**config.mk**
```make
export PLATFORM = ihp-sg13g2
export DESIGN_NAME = gate_test_sequencer
export DESIGN_NICKNAME = d
export VERILOG_FILES = /design/src/rtl/gate_test_sequencer.sv
export SDC_FILE = /design/constraint.sdc
export NUM_CORES = 1
export LEC_CHECK = 0
export CAP_MARGIN = 20
export CORE_UTILIZATION = 50
export CTS_BUF_LIST = sg13g2_buf_4 sg13g2_buf_8 sg13g2_buf_16
export CTS_CLUSTER_DIAMETER = 60
export DETAILED_ROUTE_END_ITERATION = 12
export DONT_BUFFER_PORTS = 1
export PLACE_DENSITY = 0.68
export SETUP_SLACK_MARGIN = 0.4
export SLEW_MARGIN = 20
export SYNTH_ARGS = -nofsm -noshare
export SYNTH_HDL_FRONTEND = slang
export SYNTH_SLANG_ARGS = --single-unit
```
**constraint.sdc**
```tcl
create_clock -name clk -period 1.35 [get_ports clk]
set_input_delay 0.27 -clock clk [delete_from_list [all_inputs] [get_ports clk]]
set_output_delay 0.27 -clock clk [all_outputs]
set_load 0.02 [all_outputs]
```
**src/rtl/gate_test_sequencer.sv**
```systemverilog
// gate_test_sequencer
//   Exhaustive sweep tester for a single-output N-input logic gate. On start it
//   walks dut_in through 0 .. 2^N-1. Each vector is held for SETTLE cycles, then
//   dut_out is compared against the function picked by op_sel:
//   0 NOT(dut_in[0]), 1 AND, 2 OR, 3 XOR.
//   The result is reported as a mismatch count, the first failing vector and
//   a pass flag.
//
// Parameters
//   N       gate input count (1..8)
//   SETTLE  cycles a vector is held before dut_out is sampled (1..255)
//
// Ports
//   clk, rst_n  clock, asynchronous active-low reset
//   start       begin a sweep (only looked at in IDLE)
//   op_sel      expected function, latched when start is accepted
//   dut_out     output of the gate under test (assumed already synchronous)
//   dut_in      vector driven to the gate under test
//   busy        high in SETTLE/SAMPLE/DONE
//   done        one-cycle pulse in DONE
//   pass        last sweep had no mismatches; held until the next start
//   err_cnt     mismatch count of the current/last sweep
//   fail_vec    first mismatching vector, 0 if none
//
// Build option
//   GTS_STOP_ON_FAIL_EN  when defined, the first mismatch ends the sweep and
//                        dut_in keeps the failing vector.

module gate_test_sequencer #(
    parameter int N      = 2,
    parameter int SETTLE = 1
) (
    input  logic         clk,
    input  logic         rst_n,
    input  logic         start,
    input  logic [1:0]   op_sel,
    input  logic         dut_out,
    output logic [N-1:0] dut_in,
    output logic         busy,
    output logic         done,
    output logic         pass,
    output logic [N:0]   err_cnt,
    output logic [N-1:0] fail_vec
);

    localparam logic [7:0] SETTLE_LAST = 8'(SETTLE - 1);

    typedef enum logic [1:0] {
        S_IDLE,
        S_SETTLE,
        S_SAMPLE,
        S_DONE
    } state_t;

    state_t     state, state_nxt;
    logic [7:0] cnt;
    logic [1:0] op_q;
    logic       expected;
    logic       mismatch;
    logic       last_vec;
    logic       stop;

    always_comb begin
        expected = 1'b0;
        case (op_q)
            2'd0:    expected = ~dut_in[0];
            2'd1:    expected = &dut_in;
            2'd2:    expected = |dut_in;
            default: expected = ^dut_in;
        endcase
    end

    assign mismatch = (dut_out != expected);
    assign last_vec = &dut_in;

`ifdef GTS_STOP_ON_FAIL_EN
    // Any mismatch here is the first one: an earlier one would have ended the sweep.
    assign stop = last_vec | mismatch;
`else
    assign stop = last_vec;
`endif

    always_ff @(posedge clk or negedge rst_n) begin
        if (!rst_n) state <= S_IDLE;
        else        state <= state_nxt;
    end

    always_comb begin
        state_nxt = state;
        busy      = (state != S_IDLE);
        done      = 1'b0;
        case (state)
            S_IDLE:   if (start) state_nxt = S_SETTLE;
            S_SETTLE: if (cnt == SETTLE_LAST) state_nxt = S_SAMPLE;
            S_SAMPLE: state_nxt = stop ? S_DONE : S_SETTLE;
            S_DONE: begin
                done      = 1'b1;
                state_nxt = S_IDLE;
            end
            default:  state_nxt = S_IDLE;
        endcase
    end

    always_ff @(posedge clk or negedge rst_n) begin
        if (!rst_n) begin
            op_q     <= '0;
            dut_in   <= '0;
            cnt      <= '0;
            err_cnt  <= '0;
            fail_vec <= '0;
            pass     <= 1'b0;
        end else begin
            case (state)
                S_IDLE: begin
                    if (start) begin
                        op_q     <= op_sel;
                        dut_in   <= '0;
                        cnt      <= '0;
                        err_cnt  <= '0;
                        fail_vec <= '0;
                        pass     <= 1'b0;
                    end
                end
                S_SETTLE: begin
                    if (cnt == SETTLE_LAST) cnt <= '0;
                    else                    cnt <= cnt + 8'd1;
                end
                S_SAMPLE: begin
                    if (mismatch) begin
                        err_cnt <= err_cnt + (N+1)'(1);
                        if (err_cnt == '0) fail_vec <= dut_in;
                    end
                    // On the last vector (or a stopping mismatch) dut_in holds.
                    if (!stop) dut_in <= dut_in + N'(1);
                end
                S_DONE: pass <= (err_cnt == '0);
                default: ;
            endcase
        end
    end

endmodule

```
==> results.yml <==
worst_setup_path:
  cp_data_arrival_time_ns: 1.13
  crit_fanout: 8
  crit_required_ns: 1.41
  cpLargestDelayFamily: "flip-flops"
  critical_path_class: "flip-flop to flip-flop"
  path_cells: "nand2_2 -> xnor2_1 -> a21oi_2 -> xnor2_1 -> buf_4 -> a21o_1 -> nand3_1"
  cp-end-kind: "flip-flop"
  critPathLaunchType: "flip-flop"
  critPathSlowestCell: "dfrbpq_2"
  worst_path_largest_cell_delay_ns: 0.26
  path_buf_inv: 1
  r2r_setup_slack_ns: 0.28
  r2r_cells: 7
  cp_common_cell: "xnor2_1"
  r2r_start: "dut_in[1]"
  reg2reg_to: "err_cnt[2]"
clock_network:
  cts_sinks: 20
  clockRootBuffer: "buf_4"
  cts_max_level: 2
  clock_latency_ns: 0.19
  tritoncts: "built"
  cts_hold_buf: 0
  cts_buffers: 5
  clkSlewWorstSetupHoldPaths_ns: 0.04
  clock_path_buffers: 2
sta:
  slew_headroom: 0.839
  hold_viol: 0
  slew_viol_final: 0
  worst_pin_slew_ns: 0.404
  fin_tns_setup_ns: 0
  setup_viol: 0
  drv_fanout: 0
  finalCritPeriodShare: 0.789
  max_freq_mhz: 938
  fin_skew_ns: 0.00261
  rsz0062_at_grt: "true"
  final.min_clock_period_ns: 1.07
logic_synthesis:
  synth_comb_area_leader: "simple AND/OR/NAND/NOR gates"
  synth_area_per_cell_sq_um: 15.8
  synth_nets: 128
  synth_warnings: 1
  yosysUniqueCellTypes: 25
  syn_area_sq_um: 1930
  synthXorXnorAreaFrac: 0.0151
  synth-simple-area-share: 0.230
  ys_seq_elements: 20
  ys_seq_area_frac: 0.508
  synth_cells: 122
  synth.area.mux_share: 0.0282
  synth_compound_area_frac: 0.164
cells_and_area:
  fin_nets: 141
  mostFrequentLayoutCells: "16 x inv_1, 12 x o21ai_1, 12 x dfrbpq_1"
  fillCellCount: 202
  drive_above_1_share: 0.206
  final_common_cell: "inv_1"
  n_antenna_cell: 0
  fin_cells: 136
  syn2layout_area_growth_pct: 10.1
drt:
  via_count: 897
  wirelength_microns: 3330
  vias_per_cell: 6.60
  routedWlPerCell_microns: 24.5
  drc: 0
  dr.pass1.iters: 4
  antenna_left: 0
  dr.first_iter.drc_count: 66
floorplan:
  dieArea_sq_um: 9430
  die_w_microns: 97.1
  rows: 16
  tap_cells: 0
  coreArea_sq_um: 3720
  io_pins: 16
  die_h_microns: 97.1
  initial_utilization: 0.519
outcome:
  status: "finished, final reports clean"
place:
  hpwl_microns: 2160
  post-place-cells: 124
  portBuffers: 0
  place_congestion: 0.463
power_and_ir_drop:
  clkPwrFrac: 0.267
  intPower_uw: 914
  p_sw_frac: 0.134
  peakVddDrop_mv: 3.23
  leakagePower_uw: 0.110
  p_sw_uw: 142
  cellPowerDensity_nw_per_um2: 498
  comb_power_share: 0.007
  pwr-share-seq: 0.726
worst_hold_path:
  hold_path.class: "primary input to async pin"
global_routing:
  grt_overflow: 0
  grt_max_degree: 21
  grt_pass1_vias: 910
  grt_pass1_wl_microns: 5470
  groute.usage.overall: 0.0537
  antenna_found_initial: 0
run:
  cap_viol_max_count: 0
[what timing repair did]
action                                  in CTS  in global routing
gates resized for setup                      9                 10
setup buffers                                4                  0
pin swaps                                    7                  2
endpoints found under the setup margin      10                 15
cloned                                       0                  0
[registers in the layout (all words and copies together) (netlist names)]
register  count
fail_vec      2
op_q          2
pass          1
dut_in        2
state         2
cnt           8
err_cnt       3
[power by group through the flow]
stage	Combinational, uW	Sequential, uW	Clock (uW)
global placement	5.24	775	0
finish	7.34	767	282
CTS	6.52	766	292
floorplan	4.24	775	0
detailed placement	5.56	775	0
global route	7.95	765	322
[cell usage after synthesis]
| master | n | share of area |
|---|---|---|
| buf_2 | 1 | 0.0047 |
| and4_1 | 1 | 0.0075 |
| buf_1 | 2 | 0.0075 |
| nor2b_2 | 1 | 0.0066 |
| nand3_1 | 6 | 0.028 |
| nor3_1 | 6 | 0.028 |
| a22oi_1 | 9 | 0.051 |
| inv_2 | 1 | 0.0038 |
| nand4_1 | 5 | 0.028 |
| nand2_1 | 13 | 0.049 |
| nor3_2 | 1 | 0.0085 |
| nor2b_1 | 2 | 0.0094 |
| a21o_1 | 6 | 0.040 |
| dfrbpq_1 | 20 | 0.51 |
| a21oi_1 | 2 | 0.0094 |
| nor4_1 | 2 | 0.011 |
| nand2_2 | 1 | 0.0056 |
| nor2_1 | 5 | 0.019 |
| o21ai_1 | 12 | 0.056 |
| nand2b_1 | 5 | 0.024 |
| inv_1 | 14 | 0.040 |
| xnor2_1 | 2 | 0.015 |
| a21oi_2 | 1 | 0.0075 |
| and2_1 | 1 | 0.0047 |
| mux2_1 | 3 | 0.028 |
[area by class of cell]
cell class	count	area [sq um]	share of cell area
clock buffers	5	72.6	0.0342
clock inverters	3	16.3	0.00769
multi-input cells	84	876	0.413
flip-flops and latches	20	994	0.468
repair buffers	9	74.4	0.0350
inverters	15	88.9	0.0419
[logic make-up (layout without fill, tap and decap cells)]
kind of cell | after synthesis | after routing
xor gates and xnor gates | 2 | 2
and+or+nand+nor | 49 | 49
DFF | 20 | 20
muxes | 3 | 3
AOI/OAI and AO/OA | 30 | 30
buffers and inverters | 18 | 32
[worst max-delay path by stage]
stage,start,to,depth (start not counted)
6_report,dut_in[1],err_cnt[2],7
5_1_grt,dut_in[1],err_cnt[2],7
4_1_cts,dut_in[1],err_cnt[2],7
3_5_place_dp,dut_in[1],fail_vec[0],7
2_1_floorplan,dut_in[1],fail_vec[0],6
3_3_place_gp,dut_in[1],err_cnt[2],7
[routing by layer]
metal / global-route usage / up-vias / routed length, microns
Metal3: 0.0824 / 30 / 1470
Metal1: - / 470 / -
Metal2: 0.140 / 397 / 1720
Metal5: 0 / - / 0
Metal4: 0 / 0 / 137
[metrics by stage]
step	total power (uW)	hold slack, ns	worst slack (ns)	util	instance area, sq um
2_1_floorplan	779	0.315	0.313	-	1930
3_3_place_gp	780	0.338	0.253	0.523	1940
3_5_place_dp	780	0.337	0.218	0.523	1940
4_1_cts	1070	0.180	0.279	0.562	2090
5_1_grt	1100	0.166	0.201	0.571	2120
6_report	1060	0.178	0.284	0.571	2120
Note: power is estimated with default switching activity, not from simulation.
